## config.mk

```make
export PLATFORM = ihp-sg13g2
export DESIGN_NAME = im_loader
export DESIGN_NICKNAME = d
export VERILOG_FILES = /design/src/rtl/im_loader_pkg.sv /design/src/rtl/im_loader_timer.sv /design/src/rtl/im_loader.sv
export SDC_FILE = /design/constraint.sdc
export NUM_CORES = 1
export LEC_CHECK = 0
export BUFFER_PORTS_ARGS = -buffer_cell sg13g2_buf_2
export CORE_MARGIN = 20
export CORE_UTILIZATION = 53
export DETAILED_ROUTE_END_ITERATION = 8
export PLACE_DENSITY = 0.78
export SKIP_CTS_REPAIR_TIMING = 1
export SLEW_MARGIN = 20
export SYNTH_ARGS = -nofsm -noshare
export SYNTH_HDL_FRONTEND = slang
export SYNTH_SLANG_ARGS = --single-unit
```

## constraint.sdc

```tcl
create_clock -name clk -period 1.1 [get_ports clk]
set_input_delay 0.055 -clock clk [delete_from_list [all_inputs] [get_ports clk]]
set_output_delay 0.055 -clock clk [all_outputs]
set_load 0.05 [all_outputs]
```

## src/rtl/im_loader_pkg.sv

```systemverilog
// Shared types and constants for the boot-time instruction-memory loader.
// Word/address widths match the core's instruction memory.
package im_loader_pkg;

    localparam int unsigned IW_WIDTH = 16;
    localparam int unsigned IA_WIDTH = 8;

    localparam logic [IA_WIDTH-1:0] DEFAULT_LOAD_BASE      = 8'h00;
    localparam int unsigned         DEFAULT_TIMEOUT_CYCLES = 1024;

    typedef enum logic [2:0] {
        S_LEN,
        S_HI,
        S_LO,
        S_WR,
        S_CSUM,
        S_DONE,
        S_ERR
    } state_e;

endpackage

```

## src/rtl/im_loader_timer.sv

```systemverilog
// Mid-frame idle timer: counts enabled cycles without a clear and flags the
// cycle on which the last permitted idle cycle would be exceeded.
module im_loader_timer #(
    parameter int unsigned TIMEOUT_CYCLES = 1024
) (
    input  logic clk,
    input  logic rst,
    input  logic enable,
    input  logic clear,
    output logic expired
);

    localparam int unsigned    CW   = $clog2(TIMEOUT_CYCLES);
    localparam logic [CW-1:0]  LAST = CW'(TIMEOUT_CYCLES - 1);

    logic [CW-1:0] count_q, count_d;

    always_comb begin
        count_d = '0;
        if (enable && !clear) begin
            count_d = count_q + CW'(1);
        end
    end

    always_ff @(posedge clk) begin
        if (rst) begin
            count_q <= '0;
        end else begin
            count_q <= count_d;
        end
    end

    // An accept in the same cycle always beats expiry.
    assign expired = enable && !clear && (count_q == LAST);

endmodule

```

## src/rtl/im_loader.sv

```systemverilog
// Boot loader: assembles big-endian words from a framed byte stream, writes them
// into instruction memory and releases the core once the checksum verifies.
module im_loader
    import im_loader_pkg::*;
#(
    parameter logic [IA_WIDTH-1:0] LOAD_BASE      = DEFAULT_LOAD_BASE,
    parameter int unsigned         TIMEOUT_CYCLES = DEFAULT_TIMEOUT_CYCLES
) (
    input  logic                clk,
    input  logic                rst,
    input  logic                in_valid,
    input  logic [7:0]          in_byte,
    output logic                in_ready,
    output logic                im_we,
    output logic [IA_WIDTH-1:0] im_addr,
    output logic [IW_WIDTH-1:0] im_wdata,
    output logic                core_rst,
    output logic                done,
    output logic                error
);

    state_e state_q, state_d;

    logic [7:0]          remaining_q;
    logic [IA_WIDTH-1:0] addr_q;
    logic [7:0]          hi_q;
    logic [7:0]          csum_q;
    logic                accept;
    logic                timeout;
    logic                timer_en;

    assign accept   = in_valid && in_ready;
    assign timer_en = (state_q == S_HI) || (state_q == S_LO) || (state_q == S_CSUM);

    im_loader_timer #(
        .TIMEOUT_CYCLES(TIMEOUT_CYCLES)
    ) u_timer (
        .clk    (clk),
        .rst    (rst),
        .enable (timer_en),
        .clear  (accept),
        .expired(timeout)
    );

    always_ff @(posedge clk) begin
        if (rst) begin
            state_q <= S_LEN;
        end else begin
            state_q <= state_d;
        end
    end

    always_comb begin
        state_d = state_q;
        unique case (state_q)
            S_LEN:   if (accept) state_d = S_HI;
            S_HI:    if (accept) state_d = S_LO; else if (timeout) state_d = S_ERR;
            S_LO:    if (accept) state_d = S_WR; else if (timeout) state_d = S_ERR;
            S_WR:    state_d = (remaining_q == 8'd0) ? S_CSUM : S_HI;
            S_CSUM: begin
                if (accept) begin
                    state_d = (in_byte == csum_q) ? S_DONE : S_ERR;
                end else if (timeout) begin
                    state_d = S_ERR;
                end
            end
            S_DONE:  state_d = S_DONE;
            S_ERR:   state_d = S_ERR;
            default: state_d = S_LEN;
        endcase
    end

    always_comb begin
        in_ready = (state_q == S_LEN) || (state_q == S_HI) ||
                   (state_q == S_LO)  || (state_q == S_CSUM);
        im_we    = (state_q == S_WR);
        done     = (state_q == S_DONE);
        error    = (state_q == S_ERR);
        core_rst = (state_q != S_DONE);
    end

    // A length byte of zero wraps to 8'hFF remaining, i.e. 256 words.
    always_ff @(posedge clk) begin
        if (rst) begin
            remaining_q <= 8'd0;
            addr_q      <= '0;
            hi_q        <= 8'd0;
            csum_q      <= 8'd0;
            im_addr     <= '0;
            im_wdata    <= '0;
        end else begin
            unique case (state_q)
                S_LEN: begin
                    if (accept) begin
                        remaining_q <= in_byte - 8'd1;
                        addr_q      <= LOAD_BASE;
                        csum_q      <= in_byte;
                    end
                end
                S_HI: begin
                    if (accept) begin
                        hi_q   <= in_byte;
                        csum_q <= csum_q ^ in_byte;
                    end
                end
                S_LO: begin
                    if (accept) begin
                        im_wdata <= {hi_q, in_byte};
                        im_addr  <= addr_q;
                        csum_q   <= csum_q ^ in_byte;
                    end
                end
                S_WR: begin
                    addr_q <= addr_q + 8'd1;
                    if (remaining_q != 8'd0) begin
                        remaining_q <= remaining_q - 8'd1;
                    end
                end
                default: ;
            endcase
        end
    end

endmodule

```

## ihp-sg13g2_excerpts/config.mk

```make
# Excerpt of ihp-sg13g2/config.mk
# A value set with ?= is a default, which the design's own settings replace.
export DONT_USE_CELLS += \
sg13g2_lgcp_1 \
sg13g2_sighold \
sg13g2_slgcp_1 \
sg13g2_dfrbp_2
export IO_PLACER_V ?= Metal2
export IO_PLACER_H ?= Metal3
export CORE_MARGIN ?= 17.5
export PLACE_DENSITY ?= 0.65
export MIN_ROUTING_LAYER    ?= Metal2
export MAX_ROUTING_LAYER    ?= Metal5
```

## ihp-sg13g2_excerpts/tech.lef

```lef
# Excerpt of ihp-sg13g2/lef/sg13g2_tech.lef
LAYER Metal1
  TYPE ROUTING ;
  DIRECTION HORIZONTAL ;
  PITCH 0.42 ;
  WIDTH 0.16 ;
END Metal1
LAYER Metal2
  TYPE ROUTING ;
  DIRECTION VERTICAL ;
  PITCH 0.48 ;
  WIDTH 0.20 ;
END Metal2
LAYER Metal3
  TYPE ROUTING ;
  DIRECTION HORIZONTAL ;
  PITCH 0.42 ;
  WIDTH 0.20 ;
END Metal3
LAYER Metal4
  TYPE ROUTING ;
  DIRECTION VERTICAL ;
  PITCH 0.48 ;
  WIDTH 0.20 ;
END Metal4
LAYER Metal5
  TYPE ROUTING ;
  DIRECTION HORIZONTAL ;
  PITCH 0.42 ;
  WIDTH 0.20 ;
END Metal5
# Excerpt of ihp-sg13g2/lef/sg13g2_stdcell.lef
SITE CoreSite
  CLASS CORE ;
  SIZE 0.48 BY 3.78 ;
END CoreSite
```

## ihp-sg13g2_excerpts/setRC.tcl

```tcl
# Excerpt of ihp-sg13g2/setRC.tcl
# kohm/um and pF/um, for estimates until the routed wires are extracted.
set_layer_rc -layer Metal2 -resistance 2.53519E-03 -capacitance 1.69121E-04
set_layer_rc -layer Metal3 -resistance 1.54329E-03 -capacitance 1.82832E-04
set_layer_rc -layer Metal4 -resistance 6.31424E-04 -capacitance 1.66454E-04
set_layer_rc -layer Metal5 -resistance 6.84051E-04 -capacitance 8.57431E-05
set_wire_rc -signal -resistance 2.07259E-03 -capacitance 1.73072E-04
set_wire_rc -clock -resistance 2.48603E-03 -capacitance 1.44812E-04
```

## ihp-sg13g2_excerpts/cells.lib

```liberty
/* Parts of the Liberty data used for synthesis and timing (excerpt, values as in the source).
   Cells: for some kinds of gate, the type with the most instances after synthesis of run 1. Some
   cells of the worst setup path after layout of run 1 are included. Delay tables are given for some
   arcs of that path. Everything else is left out. */
/* ihp-sg13g2/lib/sg13g2_stdcell_typ_1p20V_25C.lib */
library (sg13g2_stdcell_typ_1p20V_25C) {
  delay_model : table_lookup;
  capacitive_load_unit (1,pf);
  leakage_power_unit : "1pW";
  time_unit : "1ns";
  voltage_unit : "1V";
  nom_temperature : 25;
  nom_voltage : 1.2;
  operating_conditions (sg13g2_stdcell_typ_1p20V_25C) {
    process : 1;
    temperature : 25;
    voltage : 1.2;
  }
  lu_table_template (TIMING_DELAY_7x7ds1) {
    variable_1 : input_net_transition;
    variable_2 : total_output_net_capacitance;
  }
  cell (sg13g2_a21oi_1) {
    area : 9.072;
    cell_leakage_power : 114.477;
    pin (Y) {
      direction : "output";
      function : "!((A1*A2)+B1)";
      max_capacitance : 0.3;
    }
    pin (A1) {
      direction : "input";
      capacitance : 0.00301392;
    }
    pin (A2) {
      direction : "input";
      capacitance : 0.00304949;
    }
    pin (B1) {
      direction : "input";
      capacitance : 0.00287829;
    }
  }
  cell (sg13g2_dfrbpq_1) {
    area : 48.9888;
    cell_leakage_power : 510.516;
    pin (Q) {
      direction : "output";
      function : "IQ";
      max_capacitance : 0.3;
    }
    pin (CLK) {
      direction : "input";
      capacitance : 0.00276968;
    }
    pin (D) {
      direction : "input";
      capacitance : 0.00141962;
    }
    pin (RESET_B) {
      direction : "input";
      capacitance : 0.00508666;
    }
    ff (IQ,IQN) {
      clear : "RESET_B'";
      clocked_on : "CLK";
      next_state : "D";
    }
  }
  cell (sg13g2_dfrbpq_2) {
    area : 50.8032;
    pin (Q) {
      direction : "output";
      function : "IQ";
      max_capacitance : 0.6;
      timing () {
        related_pin : "CLK";
        timing_sense : non_unate;
        timing_type : rising_edge;
        cell_fall (TIMING_DELAY_7x7ds1) {
          index_1 ("0.0186, 0.0966, 0.174, 0.3294, 0.6408, 1.263, 2.5074");
          index_2 ("0.001, 0.0468, 0.078, 0.1296, 0.216, 0.36, 0.6");
          values ( \
            "0.166796, 0.229169, 0.264228, 0.321604, 0.417295, 0.576601, 0.841756", \
            "0.204373, 0.266674, 0.301771, 0.359087, 0.454836, 0.614001, 0.879566", \
            "0.229688, 0.291984, 0.327085, 0.384473, 0.480137, 0.639458, 0.904642", \
            "0.266348, 0.328652, 0.363775, 0.42114, 0.516847, 0.676008, 0.941281", \
            "0.317347, 0.379652, 0.414753, 0.472102, 0.567793, 0.727, 0.992259", \
            "0.386113, 0.448498, 0.483598, 0.540978, 0.636648, 0.795895, 1.06114", \
            "0.47277, 0.535037, 0.570129, 0.627507, 0.723248, 0.882508, 1.14765" \
          );
        }
      }
    }
    pin (CLK) {
      direction : "input";
      capacitance : 0.00277906;
    }
    pin (D) {
      direction : "input";
      capacitance : 0.00142328;
    }
    pin (RESET_B) {
      direction : "input";
      capacitance : 0.00513072;
    }
    ff (IQ,IQN) {
      clear : "RESET_B'";
      clocked_on : "CLK";
      next_state : "D";
    }
  }
  cell (sg13g2_nand2_1) {
    area : 7.2576;
    cell_leakage_power : 81.2456;
    pin (Y) {
      direction : "output";
      function : "!(A*B)";
      max_capacitance : 0.3;
    }
    pin (A) {
      direction : "input";
      capacitance : 0.00288593;
    }
    pin (B) {
      direction : "input";
      capacitance : 0.00297812;
    }
  }
  cell (sg13g2_nand3b_1) {
    area : 12.7008;
    pin (Y) {
      direction : "output";
      function : "!(!A_N*B*C)";
      max_capacitance : 0.3;
      timing () {
        related_pin : "A_N";
        timing_sense : positive_unate;
        timing_type : combinational;
        cell_fall (TIMING_DELAY_7x7ds1) {
          index_1 ("0.0186, 0.0966, 0.174, 0.3294, 0.6408, 1.263, 2.5074");
          index_2 ("0.001, 0.0234, 0.039, 0.0648, 0.108, 0.18, 0.3");
          values ( \
            "0.0761481, 0.214057, 0.307378, 0.461502, 0.71923, 1.14883, 1.86472", \
            "0.107709, 0.245637, 0.339225, 0.493611, 0.751407, 1.18122, 1.89755", \
            "0.127132, 0.265134, 0.35891, 0.513288, 0.772956, 1.2013, 1.91731", \
            "0.155041, 0.292877, 0.386609, 0.541097, 0.799201, 1.22905, 1.94541", \
            "0.192686, 0.330485, 0.424028, 0.578499, 0.836764, 1.26663, 1.98261", \
            "0.239366, 0.381156, 0.473999, 0.627672, 0.88559, 1.31557, 2.03175", \
            "0.293573, 0.447047, 0.540555, 0.693723, 0.950757, 1.38022, 2.09688" \
          );
        }
      }
    }
    pin (A_N) {
      direction : "input";
      capacitance : 0.00222256;
    }
    pin (B) {
      direction : "input";
      capacitance : 0.00297309;
    }
    pin (C) {
      direction : "input";
      capacitance : 0.00298984;
    }
  }
  cell (sg13g2_nor4_1) {
    area : 10.8864;
    pin (Y) {
      direction : "output";
      function : "!(A+B+C+D)";
      max_capacitance : 0.3;
      timing () {
        related_pin : "D";
        timing_sense : negative_unate;
        timing_type : combinational;
        cell_rise (TIMING_DELAY_7x7ds1) {
          index_1 ("0.0186, 0.0966, 0.174, 0.3294, 0.6408, 1.263, 2.5074");
          index_2 ("0.001, 0.0234, 0.039, 0.0648, 0.108, 0.18, 0.3");
          values ( \
            "0.0712824, 0.340684, 0.524092, 0.827121, 1.33399, 2.17858, 3.58569", \
            "0.0957404, 0.36616, 0.550425, 0.854404, 1.36177, 2.2068, 3.61504", \
            "0.114737, 0.393262, 0.577371, 0.881373, 1.38924, 2.23396, 3.64324", \
            "0.142229, 0.450934, 0.636209, 0.939482, 1.44672, 2.29249, 3.70033", \
            "0.181979, 0.553765, 0.752806, 1.06226, 1.56895, 2.41377, 3.82111", \
            "0.239627, 0.705366, 0.941185, 1.28362, 1.81035, 2.65385, 4.05714", \
            "0.326447, 0.919395, 1.21411, 1.62979, 2.23262, 3.13332, 4.55137" \
          );
        }
      }
    }
    pin (A) {
      direction : "input";
      capacitance : 0.00298675;
    }
    pin (B) {
      direction : "input";
      capacitance : 0.003003;
    }
    pin (C) {
      direction : "input";
      capacitance : 0.00297233;
    }
    pin (D) {
      direction : "input";
      capacitance : 0.00283259;
    }
  }
}
```

-- Word-level counts from Yosys, hierarchy flattened
Index checks and enable logic that the tools add are counted.
- add/sub/neg operators: 4
- reduce and logical (&&, ||, !) cells: 21
- bitwise operators: 2
- equal/unequal tests: 12
- muxes and demuxes: 16
- operators by type and width (kind ; number):
    $pmux 8 s2 ; 3
    $mux 8 ; 5
    $pmux 3 s7 ; 1
    $mux 3 ; 6
    $sub 8x1->8 const B ; 2
    $add 10x1->10 const B ; 1
    $eq 10x10->1 const B ; 1
    $eq 3x3->1 const B ; 3
    $add 8x1->8 const B ; 1
    $eq 8x8->1 ; 1
    $logic_not 8->1 ; 1
    $reduce_bool 8->1 ; 1
    $xor 8x8->8 ; 1
    $eq 3x2->1 const B ; 2
    $ne 2x1->1 const B ; 3
    $reduce_and 2->1 ; 3
    $reduce_and 3->1 ; 2
    $logic_or 1x1->1 ; 5
    $reduce_bool 2->1 ; 2
    $reduce_or 2->1 ; 2
    $eq 3x1->1 const B ; 1
    $logic_and 1x1->1 ; 3
    $logic_not 3->1 ; 1
    $ne 3x3->1 const B ; 1
    other kinds (3) ; 3
- word-level logic and storage cells: 63
- flip-flop bits (word level): 69

-- Logic depth before layout (Yosys ltp)
Gate-level depths: netlist of run 1.
- word-level depth: 11
- mapped depth: 7
- depth with buffers taken out: 5

-- Hierarchy
A second synthesis of run 1 with hierarchy kept.
- cells, all modules: 447
- area total of the unflattened synthesis: 6997.9 um^2
- modules (own cells, without submodules) (module ; cells each ; times used ; sequential area each (um^2) ; area an instance (um^2)):
    im_loader ; 394 ; 1 ; 2890.3 ; 6074.4
    im_loader_timer ; 53 ; 1 ; 489.9 ; 923.5

-- Least setup slack after synthesis of run 1
Ideal clock, no wire load.
- kind: reg2reg
- start: register state_q[0]
- end: register remaining_q[4]
- slack: -54 ps
- arrival: 1031 ps
- required time: 976 ps
- cell stages (with the launch flop): 8
- path buffers: 2
- period minus slack after synthesis: 1154 ps
- cells stage by stage: dfrbpq_1 -> nand3b_1 -> buf_2 -> inv_2 -> buf_1 -> a21oi_1 -> a221oi_1 -> nor2_1
- RTL lines (element ; line ; RTL):
    from (decl) ; im_loader.sv:22 ; state_e state_q, state_d;
    from (signal assigned) ; im_loader.sv:49 ; state_q <= state_d;
    $eq 3x2->1 (*) ; - ;
    via im_we ; im_loader.sv:14 ; output logic im_we,
    $ne 2x1->1 (no source line) / $reduce_bool 2->1 (equally long branches) ; - ;
    $reduce_and 3->1 (no source line) ; - ;
    to (signal assigned) ; im_loader.sv:95 ; remaining_q <= in_byte - 8'd1;
    to (signal assigned) ; im_loader.sv:116 ; remaining_q <= remaining_q - 8'd1;
    to (decl) ; im_loader.sv:24 ; logic [7:0] remaining_q;
The timed path passes the listed nets; every way through them passes the cells marked *.
A chain may end at the register's enable or synchronous reset.

-- Worst setup path after layout of run 1
- start: register state_q[2]
- end: register remaining_q[3]
- word-level cells in the longest chain between the ends: 7
- ends and longest elaborated chain (element ; line ; RTL):
    $eq 3x1->1 / $logic_not 3->1 (equally long branches) ; im_loader.sv:74, im_loader.sv:92 ;
    $logic_or 1x1->1 (2 in a row) ; im_loader.sv:74 ; in_ready = (state_q == S_LEN) || (state_q == S_HI) ||
    $logic_or 1x1->1 ; im_loader.sv:75 ; (state_q == S_LO) || (state_q == S_CSUM);
    $logic_and 1x1->1 ; im_loader.sv:32 ; assign accept = in_valid && in_ready;
    $ne 2x1->1 (no source line) ; - ;
    $reduce_and 3->1 (no source line) ; - ;
Several ways; a longest one is shown, not always the timed one.

-- Use of the excerpt's cells after synthesis of run 1
- instances and area (library cell ; number ; area (um^2)):
    nand2_1 ; 94 ; 682.2
    dfrbpq_1 ; 69 ; 3380.2
    a21oi_1 ; 53 ; 480.8
    nand3b_1 ; 4 ; 50.8
    nor4_1 ; 3 ; 32.7
    other types (30) ; 196 ; 2039.2
    all cells ; 419 ; 6666.0

-- Slew, load and delay along the final worst setup path of run 1
Loads are pin plus wire capacitance. Wire resistance can move a delay away from a plain table lookup.
- kind: reg2reg
- launch clock arrival: 0.3278 ns
- arcs (library cell ; timing arc ; edges ; input wire delay (ns) ; slew at the input (ns) ; fanout ; output load (pF) ; arc delay (ns) ; output arrival (ns)):
    dfrbpq_2 ; CLK->Q ; rise->fall ; 0.0000 ; 0.0323 ; 5 ; 0.0255 ; 0.2065 ; 0.5343
    nand3b_1 ; A_N->Y ; fall->fall ; 0.0003 ; 0.0516 ; 2 ; 0.0100 ; 0.1445 ; 0.6792
    buf_2 ; A->X ; fall->fall ; 0.0002 ; 0.1073 ; 3 ; 0.0229 ; 0.1305 ; 0.8099
    buf_1 ; A->X ; fall->fall ; 0.0002 ; 0.0487 ; 3 ; 0.0177 ; 0.1068 ; 0.9169
    nor4_1 ; D->Y ; fall->rise ; 0.0001 ; 0.0633 ; 2 ; 0.0085 ; 0.1762 ; 1.0932
    nor3_1 ; C->Y ; rise->fall ; 0.0001 ; 0.2055 ; 1 ; 0.0053 ; 0.0824 ; 1.1757
    a221oi_1 ; C1->Y ; fall->rise ; 0.0000 ; 0.0574 ; 1 ; 0.0060 ; 0.1129 ; 1.2886
    nor2_1 ; B->Y ; rise->fall ; 0.0001 ; 0.1415 ; 1 ; 0.0040 ; 0.0618 ; 1.3504
- arrival: 1.3505 ns
- required time: 1.3094 ns
- slack: -0.0411 ns

==> impl_metrics.ini, run 1 <==
[run_status]
status = finished with violations
violations = fanout limit, setup timing

[clock_network]
cts_tree = built
cts-root-buf = buf_4
numCtsBuffers = 17
htreeDepth = 4
cts_sinks = 69
clkTransAtPathRegs_ns = 0.03
cts_buffer_depth = 2
clk_latency_ns = 0.33

[sta]
maxSlewHeadroom = 0.895
drv_slew = 0
period_share = 1.04
post-route-min-period_ns = 1.14
fmax_mhz = 876
setup-violations-final = 4
worst_pin_slew_ns = 0.263
rsz0062_at_grt = true
hold_viol = 0
fin_skew_ns = 0.00281
drv_fanout = 1
layout_setup_ws_ns = -0.0411

[detailed_routing]
vias_per_cell = 5.56
drc_errors = 0
vias = 3496
top_layer_used = Metal4
wl_metal2_um = 7300
route.metal3.wl_um = 5590
drt_first_pass_iters = 4
first_iter_violations = 304
route.metal4.wl_um = 943
postRouteAntennaNets = 0
wl_um = 13800
detail_route.wl_per_cell_um = 22.0

[worst_setup_path]
cp_max_fo = 5
cp-start-kind = register
worstSetupPathType = reg -> reg
r2r_setup_slack_ns = -0.04
arrival_ns = 1.35
crit_required_ns = 1.31
r2r_end = remaining_q[3]
cp-startpoint = state_q[2]
cp-end-kind = register
r2r.worst_path.cells = 7
r2r_start = state_q[2]

[synthesis]
synth_cell_type_count = 35
muxShareOfSynthArea = 0.00544
synth_top_area_frac = 0.507
netlist_area_sq_um = 6670
synth_comb_area_leader = simple AND/OR/NAND/NOR gates
yosys_register_bits = 69
syn_inst = 419
syn_area_per_cell_sq_um = 15.9
ys_seq_area_frac = 0.507
synth_compound_area_frac = 0.120
synth_simple_gate_area_frac = 0.254
yosysTopAreaCell = dfrbpq_1
synth_xor_area_frac = 0.0631
netlist_top_cells_area = dfrbpq_1 51%, nand2_1 10%, a21oi_1 7.2%
yosys_warnings = 1

[worst_hold_path]
hold_path_class = in -> reg
worstHoldEndpoint = csum_q[1]
worstHoldPathCells = 4
hold_path_startpoint = in_byte[1]

[cells_and_area]
fin_cells = 629
fill_cells = 493
drive_above_1_share = 0.216
n_antenna_cell = 0
finalNetCount = 631
seq_area_sq_um = 3390
multi_input_area_sq_um = 3110
syn_to_final_growth_pct = 35.8

[global_route]
antenna_found_initial = 0
grt_pass1_wl_um = 20000
overflow = 0
grt_pass1_vias = 3290
grt_max_degree = 17
track_usage = 0.0739

[floorplan]
tapcell.inserted = 0
fp.dieW_um = 152
core_sq_um = 11800
io_pins = 40
num_rows = 28
start_util = 0.563
die_area_sq_um = 23100
die_h_um = 152

[power]
leakage_nw = 237
vdd_drop_max_uv = 7890
power_w = 0.00639
power_density_nw_per_um2 = 706

[placement]
portBuffers = 39
gp_routability_congestion = 0.536
dpl.hpwl_um = 9660
placed_cells = 566

[job]
max-cap-violations = 0
[logic make-up (layout without fill, tap and decap cells)]
group / count (synthesis) / in the layout
muxes: 2 / 2
other: 1 / 69
xor gates and xnor gates: 29 / 29
and+or+nand+nor: 198 / 198
buffers and inverters: 39 / 181
AOI/OAI and AO/OA: 81 / 81
DFF: 69 / 69
[where the power goes]
group,switching [W],total (W),internal [W]
Clock,0.000722,0.00185,0.00112
Sequential,0.0000500,0.00360,0.00355
Combinational,0.000527,0.000948,0.000421
Total,0.00130,0.00639,0.00509
[layout make-up]
| class | instances | share of cell area |
|---|---|---|
| Tie cell | 69 | 0.0553 |
| Timing Repair Buffer | 140 | 0.168 |
| Multi-Input combinational cell | 310 | 0.344 |
| Clock buffer | 17 | 0.0433 |
| Inverter | 13 | 0.00862 |
| Sequential cell | 69 | 0.374 |
| Clock inverter | 11 | 0.00662 |
[per-stage QoR]
step | worst slack (ns) | util | area (sq um) | setup TNS (ns) | hold slack (ns)
detailed placement | -0.0501 | 0.662 | 7840 | -0.744 | 0.277
global route | -0.110 | 0.765 | 9050 | -1.37 | 0.00708
finish | -0.0411 | 0.765 | 9050 | -0.0762 | 0.00691
floorplan | 0.0704 | - | 7160 | 0 | 0.161
global placement | -0.0127 | 0.662 | 7840 | -0.0698 | 0.269
CTS | -0.212 | 0.700 | 8290 | -2.09 | -0.0755
[registers in the layout, indices dropped and copies added, names as in the netlist]
| name | count |
|---|---|
| state_q | 3 |
| im_wdata | 16 |
| hi_q | 8 |
| csum_q | 8 |
| remaining_q | 8 |
| im_addr | 8 |
| u_timer.count_q | 10 |
| addr_q | 8 |
[cells in the mapped netlist, drive strengths merged]
cell and count:
a21oi 55, nand3b 4, or3 4, mux2 2, and3 1, nor4 6
nand3 8, nand2b 3, dfrbpq 69, xor2 3, or2 1, nand4 8
buf 26, a22oi 4, and4 2, xnor2 26, and2 17, tiehi 1
nor3 11, nand2 94, a21o 6, o21ai 11, a221oi 5, inv 13
nor2 27, nor2b 11, or4 1
[how the worst max path moves through the flow]
stage	end	slack [ns]	cells after the start
floorplan	remaining_q[0]	0.07	7
global placement	im_addr[1]	-0.01	7
detailed placement	im_wdata[7]	-0.05	7
CTS	im_we	-0.21	5
global route	remaining_q[3]	-0.11	7
finish	remaining_q[3]	-0.04	7
[placed cells by master (no fill, tap or decap), types with 4 or more instances in the layout]
cell type	instances
dfrbpq_2	5
dfrbpq_1	64
nand3b_1	4
nand3_1	8
buf_1	66
tiehi	69
xnor2_1	26
a21oi_2	13
buf_8	26
nor2b_2	5
dlygate4sd3_1	8
nor2b_1	6
a21oi_1	42
inv_1	22
a22oi_1	4
buf_16	4
o21ai_1	11
nand4_1	8
nand2_1	82
nor3_1	8
and2_2	5
a21o_1	5
nor2_1	24
a221oi_1	5
buf_4	5
or3_1	4
buf_2	48
and2_1	12
nand2_2	12
[worst max-delay path: stages (launching register included)]
cell and delay, ns:
dfrbpq_2 0.21, nand3b_1 0.14, buf_2 0.13, buf_1 0.11, nor4_1 0.18, nor3_1 0.08, a221oi_1 0.11, nor2_1 0.06
[layer usage]
| metal | global-route usage | vias to the layer above |
|---|---|---|
| Metal1 | - | 1798 |
| Metal2 | 0.190 | 1564 |
| Metal3 | 0.115 | 134 |
| Metal4 | 0 | 0 |
| Metal5 | 0 | - |
(Power assumes the default switching activity.)
==> run 2: changes to the inputs <==
Settings changed: CELL_PAD_IN_SITES_DETAIL_PLACEMENT set to 2, CELL_PAD_IN_SITES_GLOBAL_PLACEMENT set to 2, CORE_UTILIZATION 53 to 35, HOLD_SLACK_MARGIN set to 0.12, PLACE_DENSITY 0.78 to unset, PLACE_DENSITY_LB_ADDON set to 0.1.
==> run 2 against run 1 <==
Effect of this change:
- the flow still finishes with violations (fanout limit, setup timing)
- register-to-register slack barely moved
- clock-buffer cell count did not move
- fmax rose by 0.24%
- sequential share of layout area rose by 0.92 points
- critical endpoint is now remaining_q[0]
- sequential power barely moved
- cell count fell by 0.95%
- via count fell by 5.7%
- die area rose by 37%
- critical path type unchanged
==> impl_metrics.ini, run 2 (synthesis results as in run 1) <==
[cells_and_area]
largestRegisters = im_wdata (16), u_timer.count_q (10)
final_cell_mix = 93 x nand2_1, 69 x tiehi, 64 x dfrbpq_1
utilization = 0.485
syn_to_final_growth_pct = 32.5
layout_commonest_cell = nand2_1
largest_reg_flops = 16
drive_above_1_share = 0.185
regMostFlops = im_wdata
n_antenna_cell = 0
finalNetCount = 625

[clock_network]
cts-root-buf = buf_4
htreeDepth = 4
clk_latency_ns = 0.33
cts_tree = built
numCtsBuffers = 17
cts_sinks = 69
clkTransAtPathRegs_ns = 0.04
cts_buffer_depth = 2

[sta]
setup_tns_ns = -0.0384
maxSlewHeadroom = 0.917
post-route-min-period_ns = 1.14
period_share = 1.03
layout_setup_ws_ns = -0.0384
fmax_mhz = 878
setup-violations-final = 1
hold_viol = 0
drv_slew = 0
rsz0062_at_grt = true
fin_skew_ns = 0.00601
drv_fanout = 1
worst_pin_slew_ns = 0.208

[global_route]
antenna_found_initial = 0
grt_max_degree = 17
grt_pass1_vias = 3629
track_usage = 0.0663
overflow = 0
grt_pass1_wl_um = 23800

[worst_setup_path]
r2r_start = state_q[2]
path_cells = buf_8 > nor2b_2 > buf_8 > a22oi_1 > a21o_2 > a221oi_1 > nor2_1
worst-path-stages = 7
max_stage_delay_ns = 0.20
cp.buffers_inverters = 2
cp-end-kind = register
cpMostUsedCell = buf_8
cp_max_fo = 7
worstSetupPathType = reg -> reg
r2r_end = remaining_q[0]
r2r_setup_slack_ns = -0.04
cp-start-kind = register
slowest_stage = dfrbpq_2
arrival_ns = 1.35
cp-startpoint = state_q[2]
path_delay_family = compound AO/OA/AOI/OAI gates
cp-endpoint = remaining_q[0]
r2r.worst_path.cells = 7
crit_required_ns = 1.31

[detailed_routing]
vias_per_cell = 5.29
wl_um = 15500
drt_first_pass_iters = 6
detail_route.wl_per_cell_um = 24.9
postRouteAntennaNets = 0
first_iter_violations = 103
drc_errors = 0
vias = 3297

[worst_hold_path]
hold_path_class = in -> reg

[placement]
dp_slack_ns = -0.0669
portBuffers = 39
dpl.hpwl_um = 11600
gp_routability_congestion = 0.484

[floorplan]
io_pins = 40
tapcell.inserted = 0
die_h_um = 178
core_sq_um = 18200
num_rows = 35
start_util = 0.366
die_area_sq_um = 31700
fp.dieW_um = 178

[run_status]
violations = fanout limit, setup timing
status = finished with violations

[power]
vdd_drop_max_uv = 17100
leakage_nw = 616
power_w = 0.00643
power_density_nw_per_um2 = 727

[job]
max-cap-violations = 0
-- run 2: layout make-up --
class / instances / area [sq um]
Fill cell: 1214 / 9390
Timing Repair Buffer: 134 / 1390
Tie cell: 69 / 501
Sequential cell: 69 / 3390
Clock inverter: 11 / 59.9
Clock buffer: 17 / 392
Multi-Input combinational cell: 310 / 3020
Inverter: 13 / 78.0
-- run 2: power by group --
group	internal [W]	switching, W
sequential	0.00355	0.0000558
clock	0.00113	0.000780
combinational	0.000410	0.000508
total	0.00508	0.00134
-- run 2: how the worst min path moves through the flow --
stage,from,end,cells past startpoint
6_report,in_byte[1],csum_q[1],5
5_1_grt,in_valid,state_q[1],4
4_1_cts,rst,state_q[1],2
3_5_place_dp,rst,state_q[1],2
3_3_place_gp,rst,state_q[1],2
2_1_floorplan,in_byte[2],hi_q[2],2
-- run 2: worst min-delay path, delay by kind of cell --
family	cells	cell delay, ns
buffers and inverters	2	0.22
and+or+nand+nor	2	0.10
xor gates and xnor gates	1	0.08
-- run 2: layer usage --
| layer | track usage | routed length (um) |
|---|---|---|
| Metal2 | 0.168 | 8740 |
| Metal3 | 0.104 | 6670 |
| Metal4 | 0 | 115 |
| Metal5 | 0 | 0 |
-- run 2: through the flow --
step	instances	hold slack, ns	cell area, sq um
2_1_floorplan	487	0.161	7160
3_3_place_gp	571	0.267	7900
3_5_place_dp	571	0.265	7900
4_1_cts	599	-0.0980	8350
5_1_grt	623	0.166	8830
6_report	623	0.157	8830
==> run 3: changes to the inputs <==
Settings changed: PLACE_DENSITY set to 0.84, PLACE_DENSITY_LB_ADDON 0.1 to unset, TNS_END_PERCENT set to 50.
==> run 3 against run 2 <==
Effect of this change:
- the flow still finishes with violations (fanout limit, setup timing)
- first-iteration DRC count rose by 50%
- sequential share of layout area decreased by 0.068 points
- combinational power is 0.4% higher
- critical path depth up 1
- hold slack worse by 0.058 ns
- worst setup slack worse by 0.046 ns
- total power fell by 0.20%
- largest power group unchanged
==> impl_metrics.ini, run 3 (synthesis results as in run 1) <==
[run_status]
status = finished with violations
violations = fanout limit, setup timing

[global_route]
antenna_found_initial = 0
grt_pass1_vias = 3673
track_usage = 0.0680
grt_pass1_wl_um = 24500
overflow = 0
grt_max_degree = 17

[floorplan]
core_sq_um = 18200
tapcell.inserted = 0
die_area_sq_um = 31700
start_util = 0.366
die_h_um = 178
io_pins = 40
fp.dieW_um = 178
num_rows = 35

[power]
p_int_w = 0.00505
combPwrFrac = 0.144
power_density_nw_per_um2 = 725
p_clk_frac = 0.295
p_seq_frac = 0.561
leakage_nw = 622
netSwitchingFraction = 0.213
vdd_drop_max_uv = 12300
p_sw_w = 0.00136

[cells_and_area]
fill_cells = 1188
largestRegisters = im_wdata (16), u_timer.count_q (10)
largest_reg_flops = 16
multi_input_area_sq_um = 3050
n_antenna_cell = 0
finalNetCount = 622
seq_area_sq_um = 3390
utilization = 0.485
drive_above_1_share = 0.192
layout_commonest_cell = nand2_1
final_area_sq_um = 8850
syn_to_final_growth_pct = 32.7
regMostFlops = im_wdata
final_cell_mix = 90 x nand2_1, 69 x tiehi, 65 x dfrbpq_1

[detailed_routing]
drc_errors = 0
postRouteAntennaNets = 0
drt_first_pass_iters = 4
wl_um = 16900
route.metal3.wl_um = 6670
vias = 3514
first_iter_violations = 155
wl_metal2_um = 10100
vias_per_cell = 5.67
route.metal4.wl_um = 144
detail_route.wl_per_cell_um = 27.2

[worst_setup_path]
cp_max_fo = 5
path_cells = nand3b_1 > buf_4 > buf_8 > buf_8 > nand3b_1 > o21ai_1 > mux2_1 > a21oi_2
cp-end-kind = register
worstSetupPathType = reg -> reg
max_stage_delay_ns = 0.21
cp-start-kind = register
crit_required_ns = 1.32
cp-endpoint = remaining_q[5]
r2r_setup_slack_ns = -0.08
cp.buffers_inverters = 3
slowest_stage = mux2_1
r2r.worst_path.cells = 8
arrival_ns = 1.40
worst-path-stages = 8
r2r_start = state_q[2]
r2r_end = remaining_q[5]
path_delay_family = buffers and inverters
cp-startpoint = state_q[2]

[sta]
maxSlewHeadroom = 0.913
worst_pin_slew_ns = 0.218
fin_hold_ws_ns = 0.0986
setup-violations-final = 14
hold_viol = 0
rsz0062_at_grt = true
drv_slew = 0
post-route-min-period_ns = 1.18
setup_tns_ns = -0.339
fmax_mhz = 844
fin_skew_ns = 0.00254
layout_setup_ws_ns = -0.0845
period_share = 1.08
drv_fanout = 1

[clock_network]
cts_tree = built
clkTransAtPathRegs_ns = 0.04
cts-root-buf = buf_4
clk_latency_ns = 0.34
htreeDepth = 4
numCtsBuffers = 17
cts_buffer_depth = 2
cts_sinks = 69

[placement]
portBuffers = 39
gp_routability_congestion = 0.475
dp_slack_ns = -0.0881
dpl_cell_area_sq_um = 7870
dpl.hpwl_um = 11500

[worst_hold_path]
worstHoldPathCells = 4
hold_path_class = in -> reg

[job]
max-cap-violations = 0
[run 3: worst min-delay path by stage]
| stage | startpoint | end | slack (ns) |
|---|---|---|---|
| floorplan | in_byte[2] | hi_q[2] | 0.16 |
| global placement | rst | addr_q[0] | 0.25 |
| detailed placement | rst | addr_q[0] | 0.26 |
| CTS | rst | addr_q[0] | -0.1 |
| global route | in_byte[7] | im_wdata[7] | 0.11 |
| finish | in_byte[7] | im_wdata[7] | 0.1 |
[run 3: tightest hold or removal path, stage by stage]
cell	delay, ns
buf_2	0.07
buf_1	0.15
nand2_1	0.07
a21oi_1	0.05
[run 3: power by group through the flow]
stage / logic [W] / registers [W] / clock network [W]
after global placement: 0.000733 / 0.00362 / 0
after detailed placement: 0.000771 / 0.00363 / 0
after global routing: 0.00101 / 0.00361 / 0.00204
after floorplan: 0.000471 / 0.00364 / 0
after CTS: 0.000781 / 0.00359 / 0.00194
final: 0.000922 / 0.00360 / 0.00189
[run 3: layout make-up]
class / count / area share
flip-flops and latches: 69 / 0.383
multi-input cells: 310 / 0.345
repair buffers: 131 / 0.155
tie cells: 69 / 0.0566
clock buffers: 17 / 0.0443
inverters: 13 / 0.00862
clock inverters: 11 / 0.00677
[run 3: routing by layer]
metal   share of wire  vias to the layer above  GRT usage
Metal5              0                        -          0
Metal4         0.0085                        0          0
Metal3           0.40                       32     0.0985
Metal2           0.60                     1698      0.183
Metal1              -                     1784          -
[run 3: stage by stage]
stage | std cells | power [W]
2_1_floorplan | 487 | 0.00411
3_3_place_gp | 570 | 0.00435
3_5_place_dp | 570 | 0.00440
4_1_cts | 598 | 0.00631
5_1_grt | 620 | 0.00666
6_report | 620 | 0.00641
